## src/rtl/arb_pkg.sv

```systemverilog
// Shared types and sizes for the round-robin grant selector.
package arb_pkg;

  localparam int unsigned N_REQ = 4;
  localparam int unsigned IDX_W = 2;

  typedef enum logic {
    ST_IDLE  = 1'b0,
    ST_GRANT = 1'b1
  } st_e;

  // Next requester index after idx, wrapping 3 -> 0.
  function automatic logic [IDX_W-1:0] next_idx(input logic [IDX_W-1:0] idx);
    return idx + IDX_W'(1);
  endfunction

endpackage

```

## src/rtl/rr_pick4.sv

```systemverilog
// Combinational round-robin pick: first set request at or after the pointer.
module rr_pick4
  import arb_pkg::*;
(
  input  logic [N_REQ-1:0] i_req,
  input  logic [IDX_W-1:0] i_ptr,
  output logic [IDX_W-1:0] o_pick_c,
  output logic             o_any_c
);

  // Rotate by ptr then priority-encode; scanning downwards lets the offset closest to ptr win.
  always_comb begin
    logic [IDX_W-1:0] v_idx;
    v_idx    = '0;
    o_pick_c = '0;
    o_any_c  = 1'b0;
    for (int i = int'(N_REQ) - 1; i >= 0; i--) begin
      v_idx = i_ptr + IDX_W'(i);
      if (i_req[v_idx]) begin
        o_pick_c = v_idx;
        o_any_c  = 1'b1;
      end
    end
  end

endmodule

```

## src/rtl/rr_grant_sel.sv

```systemverilog
// Round-robin arbiter over 4 requesters with registered grant index/valid and hold timeout.
module rr_grant_sel
  import arb_pkg::*;
#(
  parameter int unsigned MAX_HOLD = 15,
  parameter int unsigned CNT_W    = 4
)(
  input  logic             i_clk,
  input  logic             i_rst,
  input  logic             i_en,
  input  logic [N_REQ-1:0] i_req,
  input  logic             i_release,
  output logic [IDX_W-1:0] o_gnt_idx,
  output logic             o_gnt_vld,
  output logic             o_timeout
);

  localparam bit               HOLD_EN   = (MAX_HOLD != 0);
  localparam logic [CNT_W-1:0] HOLD_LAST = HOLD_EN ? CNT_W'(MAX_HOLD - 1) : '0;
  localparam logic [CNT_W-1:0] HOLD_SAT  = {CNT_W{1'b1}};

  st_e              r_state,    w_state_nxt;
  logic [IDX_W-1:0] r_ptr,      w_ptr_nxt;
  logic [CNT_W-1:0] r_hold_cnt, w_hold_nxt;
  logic [IDX_W-1:0] r_gnt_idx,  w_gnt_idx_nxt;
  logic             r_gnt_vld,  w_gnt_vld_nxt;
  logic             r_timeout,  w_timeout_nxt;

  logic [IDX_W-1:0] w_pick;
  logic             w_any;
  logic             w_exit_rel;
  logic             w_exit_drop;
  logic             w_exit_to;

  rr_pick4 u_pick (
    .i_req    (i_req),
    .i_ptr    (r_ptr),
    .o_pick_c (w_pick),
    .o_any_c  (w_any)
  );

  // Exit causes while a grant is held.
  assign w_exit_rel  = i_release;
  assign w_exit_drop = !i_req[r_gnt_idx];
  assign w_exit_to   = HOLD_EN && (r_hold_cnt == HOLD_LAST);

  // Next-state and next-output decode; gnt_idx keeps its value whenever no new grant is made.
  always_comb begin
    w_state_nxt   = r_state;
    w_ptr_nxt     = r_ptr;
    w_hold_nxt    = r_hold_cnt;
    w_gnt_idx_nxt = r_gnt_idx;
    w_gnt_vld_nxt = 1'b0;
    w_timeout_nxt = 1'b0;
    unique case (r_state)
      ST_IDLE: begin
        if (i_en && w_any) begin
          w_state_nxt   = ST_GRANT;
          w_gnt_idx_nxt = w_pick;
          w_gnt_vld_nxt = 1'b1;
          w_hold_nxt    = '0;
        end
      end
      ST_GRANT: begin
        if (w_exit_rel || w_exit_drop || w_exit_to) begin
          w_state_nxt   = ST_IDLE;
          w_ptr_nxt     = next_idx(r_gnt_idx);
          w_hold_nxt    = '0;
          w_timeout_nxt = w_exit_to && !w_exit_rel && !w_exit_drop;
        end else begin
          w_gnt_vld_nxt = 1'b1;
          if (r_hold_cnt != HOLD_SAT) begin
            w_hold_nxt = r_hold_cnt + CNT_W'(1);
          end
        end
      end
      default: begin
        w_state_nxt = ST_IDLE;
      end
    endcase
  end

  // State, pointer, hold counter and output registers.
  always_ff @(posedge i_clk or posedge i_rst) begin
    if (i_rst) begin
      r_state    <= ST_IDLE;
      r_ptr      <= '0;
      r_hold_cnt <= '0;
      r_gnt_idx  <= '0;
      r_gnt_vld  <= 1'b0;
      r_timeout  <= 1'b0;
    end else begin
      r_state    <= w_state_nxt;
      r_ptr      <= w_ptr_nxt;
      r_hold_cnt <= w_hold_nxt;
      r_gnt_idx  <= w_gnt_idx_nxt;
      r_gnt_vld  <= w_gnt_vld_nxt;
      r_timeout  <= w_timeout_nxt;
    end
  end

  assign o_gnt_idx = r_gnt_idx;
  assign o_gnt_vld = r_gnt_vld;
  assign o_timeout = r_timeout;

endmodule

```

## config.mk

```make
export PLATFORM = ihp-sg13g2
export DESIGN_NAME = rr_grant_sel
export DESIGN_NICKNAME = d
export VERILOG_FILES = /design/src/rtl/arb_pkg.sv /design/src/rtl/rr_pick4.sv /design/src/rtl/rr_grant_sel.sv
export SDC_FILE = /design/constraint.sdc
export NUM_CORES = 1
export LEC_CHECK = 0
export ABC_AREA = 1
export BUFFER_PORTS_ARGS = -buffer_cell sg13g2_buf_4
export CORE_MARGIN = 30
export CORE_UTILIZATION = 35
export CTS_BUF_LIST = sg13g2_buf_8
export DETAILED_ROUTE_END_ITERATION = 7
export GPL_TIMING_DRIVEN = 0
export SLEW_MARGIN = 20
export SYNTH_ARGS = -nofsm -noshare
export SYNTH_HDL_FRONTEND = slang
export SYNTH_SLANG_ARGS = --single-unit
```

## constraint.sdc

```tcl
create_clock -name i_clk -period 2.33 [get_ports i_clk]
set_input_delay 0.233 -clock i_clk [delete_from_list [all_inputs] [get_ports i_clk]]
set_output_delay 0.233 -clock i_clk [all_outputs]
set_load 0.02 [all_outputs]
```

==> results.md, run 1 <==
- Status: complete, no violations
- Die Area: 14960 um2
- WP data arrival: 1170 ps
- RR Endpoint: o_gnt_idx[0]
- Congestion Overflow GR: 0
- Slew @ Worst Pin: 231.4 ps
- Clk Latency, worst-skew pair: 120 ps
- WHS Path Cells: 4
- GRT Overall Usage: 0.02436
- Fill cell count: 240
- Area Growth Syn to Fin: 18.56%
- Tap cells: 0
- Routed wl Metal3: 1003 um
- Final setup viols: 0
- Final period demand of the worst path: 1162 ps
- Wl on Metal2: 1493 um
- Commonest cells post-synth: 28 x nand2_1, 12 x nand2_2, 10 x dfrbpq_1
- Vias in the first global route: 672
- Metal4 WL: 22 um
- Critical path capture point type: flip-flop
- CTS root buf: buf_8
- Count of yosys warnings during synthesis: 1
- Yosys cell types: 22
- Hold path start: i_release
- DRT iter0 DRCs: 44
- Gate Count Post-Synth: 105
- Most area-hungry cell type in the Yosys netlist: dfrbpq_1
- Ratio of cells with drive above 1 in the final layout: 0.3443
- Synth top area cells: dfrbpq_1 36%, nand2_1 15%, nand2_2 9.6%
- Avg Vias per Cell: 5.303
- Final core utilization: 0.4302
- CTS Buffer Depth: 2
- Final Hold Fails: 0
- Synth Net Count: 113
- Dpl cells: 119
- Final worst-path cycle share: 0.4987
- Cts bufs inserted: 3
- Detailed Route WL: 2520 um
- DP Worst Slack: 1187 ps
- FF-to-FF path depth: 12
- Layout Nets: 132
- # DRC: 0
- Row cnt: 16
- Critical Path Stages: 12
- # hold bufs at CTS: 0
- Max cap viols: 0
- Reg-to-Reg Start: r_ptr[0]
- Slew HR: 0.9077
- DR top layer: Metal4
- Critical Path Max Stage Delay: 230 ps
- R2R setup slack: 1170 ps
- DR vias: 647
- ANT cells: 0
- Hold Path Class: in -> reg
- Largest net degree at the start of global routing: 9
- Post-synthesis sequential area ratio: 0.3605
- Worst vdd ir: 2.431 mV
- First-pass GRT wire length: 3916 um
- Max-fanout violation count: 0
- CP dominant cell by count: nand2_2
- Cell with the most instances after synthesis: nand2_1
- #FFs+latches synth: 10
- Buf/Inv on CP: 3
- Pins over their slew limit: 0
- Top Ports: 12
- Setup ws final: 1168 ps
- Worst Skew: 0.6948 ps
- Synth top area share: 0.3605
- RSZ-0062 raised after global routing: false
- Die W: 122.3 um
- Routed WL per cell: 20.66 um
- Layout Cells excl Fill: 122
- RD Place Congestion: 0.5075
- Final TNS setup: 0 ps
- Starting Density: 0.3629
- Worst hold path endpoint: o_timeout
- Worst setup path class: reg -> reg
- Clk sink count: 10
- Syn Area/Cell: 12.94 um2
- Core area: 3745 um2
- Critical path cell sequence: buf_16 > buf_1 > nand2_2 > nand2_2 > inv_2 > nor2_1 > nor2_2 > nand2_2 > nand2_2 > nand2_1 > nand2_1 > nand2_1
- Worst hold slack: 307.3 ps
- Worst Path Required: 2340 ps
- Post-route ant nets: 0
- Detailed-router iteration count before antenna repair: 4
- Crit path launch type: flip-flop
- Fmax: 860.6 MHz
- Dpl hpwl: 2057 um
- Pwr per Cell Area: 527.7 nW/um2
- Critical path's top delay family: simple AND/OR/NAND/NOR gates
- Clock-pin slew on the worst setup and hold paths: 20 ps
- Initial antenna violation count: 0
- CTS tree: done
- H-tree levels: 1
- Post-CTS resize count: 0
- Main synth FF type: dfrbpq_1
- CP max stage cell: dfrbpq_1
- Count of buffers from port buffering: 11
- Crit Path Max Fanout: 8
- Die height: 122.3 um
- LEAKAGE: 142.4 nW
- Area of the mapped netlist: 1359 um2
- Postcts setup bufs: 0
==> report_power, final <==
part	switching, mW	internal [mW]	total, mW
Clock	0.0428	0.0946	0.138
Combinational	0.199	0.168	0.367
Sequential	0.0471	0.299	0.346
==> cell usage in the layout (no fill, tap or decap) <==
cell type / n
nand2_1: 28
nand2_2: 12
buf_4: 11
dfrbpq_1: 10
nand3_1: 9
inv_1: 8
nor2_2: 6
nor2_1: 6
inv_2: 5
o21ai_1: 5
buf_8: 3
buf_1: 3
inv_4: 2
xnor2_1: 2
nand2b_1: 2
a21oi_2: 1
nand4_1: 1
nor4_1: 1
nand3b_1: 1
buf_2: 1
and3_1: 1
buf_16: 1
xor2_1: 1
a21oi_1: 1
a22oi_1: 1
==> state kept, by name (all words and copies together) (netlist names) <==
name and count:
o_timeout 1, o_gnt_vld 1, r_ptr 2, r_hold_cnt 4, o_gnt_idx 2
==> layer usage <==
layer / up-vias / global-route usage
Metal1: 369 / -
Metal2: 269 / 0.06701
Metal3: 9 / 0.03437
Metal4: 0 / 0
Metal5: - / 0
==> final cells by class <==
cell class	instances	area [um2]	share of cell area
multi-input combinational	78	713.1	0.4426
sequential	10	489.9	0.3041
timing repair buffer	14	181.4	0.1126
inverter	15	101.6	0.06306
clock buffer	3	70.76	0.04392
buffer	2	54.43	0.03378
==> worst max path at each step <==
stage            startpoint       endpoint
2_1_floorplan  o_gnt_idx[0]  r_hold_cnt[1]
3_3_place_gp       i_req[3]  r_hold_cnt[2]
3_5_place_dp       r_ptr[0]   o_gnt_idx[0]
4_1_cts            r_ptr[0]   o_gnt_idx[0]
5_1_grt            r_ptr[0]   o_gnt_idx[0]
6_report           r_ptr[0]   o_gnt_idx[0]
==> tightest hold or removal path, cell delays in order <==
cell and delay (ps):
buf_4 70, a21oi_2 40, nand2_1 30, nor2_1 30
==> logic make-up (layout without fill, tap and decap cells) <==
family / count (synthesis) / in the layout / synth area share
flops: 10 / 10 / 0.3605
buf+inv: 17 / 34 / 0.1148
xor+xnor: 3 / 3 / 0.03204
compound gates: 8 / 8 / 0.05872
simple gates: 67 / 67 / 0.4339
==> per-stage QoR <==
step | instance area [um2] | power [mW]
finish | 1611 | 0.8503
global route | 1611 | 0.9039
floorplan | 1359 | 0.6219
CTS | 1611 | 0.8568
global placement | 1519 | 0.6993
detailed placement | 1540 | 0.7165
Power figures use the tool's default switching activity.
==> inputs of run 2 (changes only) <==
- clock period: 2.33 -> 1.21 ns (I/O delays scaled with it)
==> run 2 against run 1 <==
  * Critical path depth did not move
  * Highest routed layer unchanged
  * Largest cell class unchanged
  * Combinational power increased by 93%
  * Total power grew 93%
  * Via count grew 0.77%
  * Worst setup slack worse by 1000 ps
  * Cell area rose by 0.11%
  * Wire length about the same
  * Clock-buffer cell count did not move
  * Critical path type unchanged
==> results.md, run 2 (synthesized netlist as in run 1, its figures left out) <==
- Final TNS setup: 0 ps (unchanged)
- Avg Vias per Cell: 5.344 (+0.77%)
- Congestion Overflow GR: 0 (unchanged)
- Dpl hpwl: 2057 um (unchanged)
- Area Growth Syn to Fin: 18.69%
- Slew HR: 0.9078 (about the same)
- Max cap viols: 0 (unchanged)
- Largest net degree at the start of global routing: 9 (unchanged)
- Dpl cells: 119 (unchanged)
- Comb power frac: 0.433 (+0.002)
- Worst vdd ir: 6.570 mV (+170%)
- Slew @ Worst Pin: 231.3 ps (-0.1388 ps)
- Most frequent cells in the layout: 28 x nand2_1, 12 x nand2_2, 11 x buf_4
- P_sw: 556.1 uW (+93%)
- Vias in the first global route: 672 (unchanged)
- Starting Density: 0.3629 (unchanged)
- RSZ-0062 raised after global routing: false
- Most common cell after layout, fill and taps aside: nand2_1
- Final period demand of the worst path: 1082 ps (-79.76 ps)
- CTS tree: done
- ANT cells: 0 (unchanged)
- First-pass GRT wire length: 3916 um (unchanged)
- DRT iter0 DRCs: 45 (+2.3%)
- Final setup viols: 0 (unchanged)
- Layout Nets: 132 (unchanged)
- H-tree levels: 1 (unchanged)
- Post-route ant nets: 0 (unchanged)
- Row cnt: 16 (unchanged)
- CTS root buf: buf_8
- Final worst-path cycle share: 0.8944 (+0.3957)
- Area after DPL: 1540 um2 (unchanged)
- Clock-pin slew on the worst setup and hold paths: 20 ps (about the same)
- Clk network pwr share: 0.161 (about the same)
- Final Hold Fails: 0 (unchanged)
- CTS Buffer Depth: 2 (unchanged)
- GRT Overall Usage: 0.02436 (unchanged)
- Pwr per Cell Area: 1018 nW/um2 (+93%)
- Max reg flops: 4 (unchanged)
- Pins over their slew limit: 0 (unchanged)
- LEAKAGE: 142.4 nW (about the same)
- Int Pwr: 1.085 mW (+93%)
- DP Worst Slack: 66.98 ps (-1120 ps)
- Worst Skew: 0.6837 ps (-0.01110 ps)
- Final core utilization: 0.4307 (+0.0004840)
- Status: complete, no violations
- Fill cell count: 240 (unchanged)
- Switching Share: 0.3388 (-0.0006594)
- Crit Path Max Fanout: 8 (unchanged)
- Core area: 3745 um2 (unchanged)
- DR vias: 652 (+0.77%)
- Die W: 122.3 um (unchanged)
- Worst Path Required: 1220 ps (-1120 ps)
- Layout Cells excl Fill: 122 (unchanged)
- RD Place Congestion: 0.5075 (unchanged)
- Fmax: 924.1 MHz (+7.4%)
- Die height: 122.3 um (unchanged)
- Tap cells: 0 (unchanged)
- Clk Latency, worst-skew pair: 120 ps (about the same)
- Detailed-router iteration count before antenna repair: 4 (unchanged)
- Crit path launch type: flip-flop
- # hold bufs at CTS: 0 (unchanged)
- Top Ports: 12 (unchanged)
- Routed WL per cell: 20.65 um (about the same)
- Flop pwr share: 0.406 (about the same)
- Finished Cell Area: 1613 um2 (+0.11%)
- Critical path capture point type: flip-flop
- Worst hold slack: 195.3 ps (-112.0 ps)
- Count of buffers from port buffering: 11 (unchanged)
- Initial antenna violation count: 0 (unchanged)
- Hold Path Class: in -> reg
- Top reg by flops: r_hold_cnt
- WP data arrival: 1090 ps (-80 ps)
- Setup ws final: 127.8 ps (-1040 ps)
- Ratio of cells with drive above 1 in the final layout: 0.3525 (+0.008197)
- Total power draw: 1.641 mW (+93%)
- Detailed Route WL: 2519 um (about the same)
- Die Area: 14960 um2 (unchanged)
- Clk sink count: 10 (unchanged)
- Max-fanout violation count: 0 (unchanged)
- Worst setup path class: reg -> reg
- Cts bufs inserted: 3 (unchanged)
- # DRC: 0 (unchanged)
-- run 2: cell count changes in the layout (fill, tap and decap cells not counted) --
cell,change
buf_1,-1
buf_2,+1
-- run 2: path summary, 6_finish.rpt --
| path | start | end | slack [ps] | cells past startpoint |
|---|---|---|---|---|
| setup / recovery | r_ptr[0] | o_gnt_idx[0] | 130 | 12 |
| hold / removal | i_release | o_timeout | 200 | 4 |
| setup reg to reg | r_ptr[0] | o_gnt_idx[0] | 130 | 12 |
| hold reg to reg | r_hold_cnt[0] | r_hold_cnt[0] | 320 | 2 |
| max in group asynchronous | i_rst | r_hold_cnt[0] | 690 | 3 |
| min in group asynchronous | i_rst | r_hold_cnt[2] | 230 | 2 |
-- run 2: timing repair --
action                     CTS  global route
setup endpoints to repair    0             1
setup buffers                0             0
gates resized for setup      0             1
-- run 2: critical path, cell delays in order (launching register included) --
cell	delay [ps]
dfrbpq_1	230
buf_16	100
buf_2	130
nand2_2	70
nand2_2	50
inv_2	30
nor2_1	100
nor2_2	60
nand2_2	40
nand2_2	40
nand2_1	30
nand2_1	50
nand2_1	30
-- run 2: cell type report --
type	instances	area, um2	area share
Sequential cell	10	489.9	0.3037
Inverter	15	101.6	0.06299
Timing Repair Buffer	14	183.3	0.1136
Buffer	2	54.43	0.03375
Clock buffer	3	70.76	0.04387
Multi-Input combinational cell	78	713.1	0.4421
-- run 2: metal layers --
| layer | track usage | vias to the layer above | wire length [um] |
|---|---|---|---|
| Metal5 | 0 | - | 0 |
| Metal4 | 0 | 0 | 30 |
| Metal3 | 0.03437 | 13 | 1004 |
| Metal2 | 0.06701 | 271 | 1483 |
| Metal1 | - | 368 | - |
-- run 2: power by group through the flow --
stage | combinational (mW) | clock [mW] | sequential (mW)
after global routing | 0.786 | 0.280 | 0.678
after CTS | 0.711 | 0.272 | 0.667
after detailed placement | 0.712 | 0 | 0.668
after floorplan | 0.527 | 0 | 0.671
after global placement | 0.677 | 0 | 0.670
final | 0.710 | 0.265 | 0.666
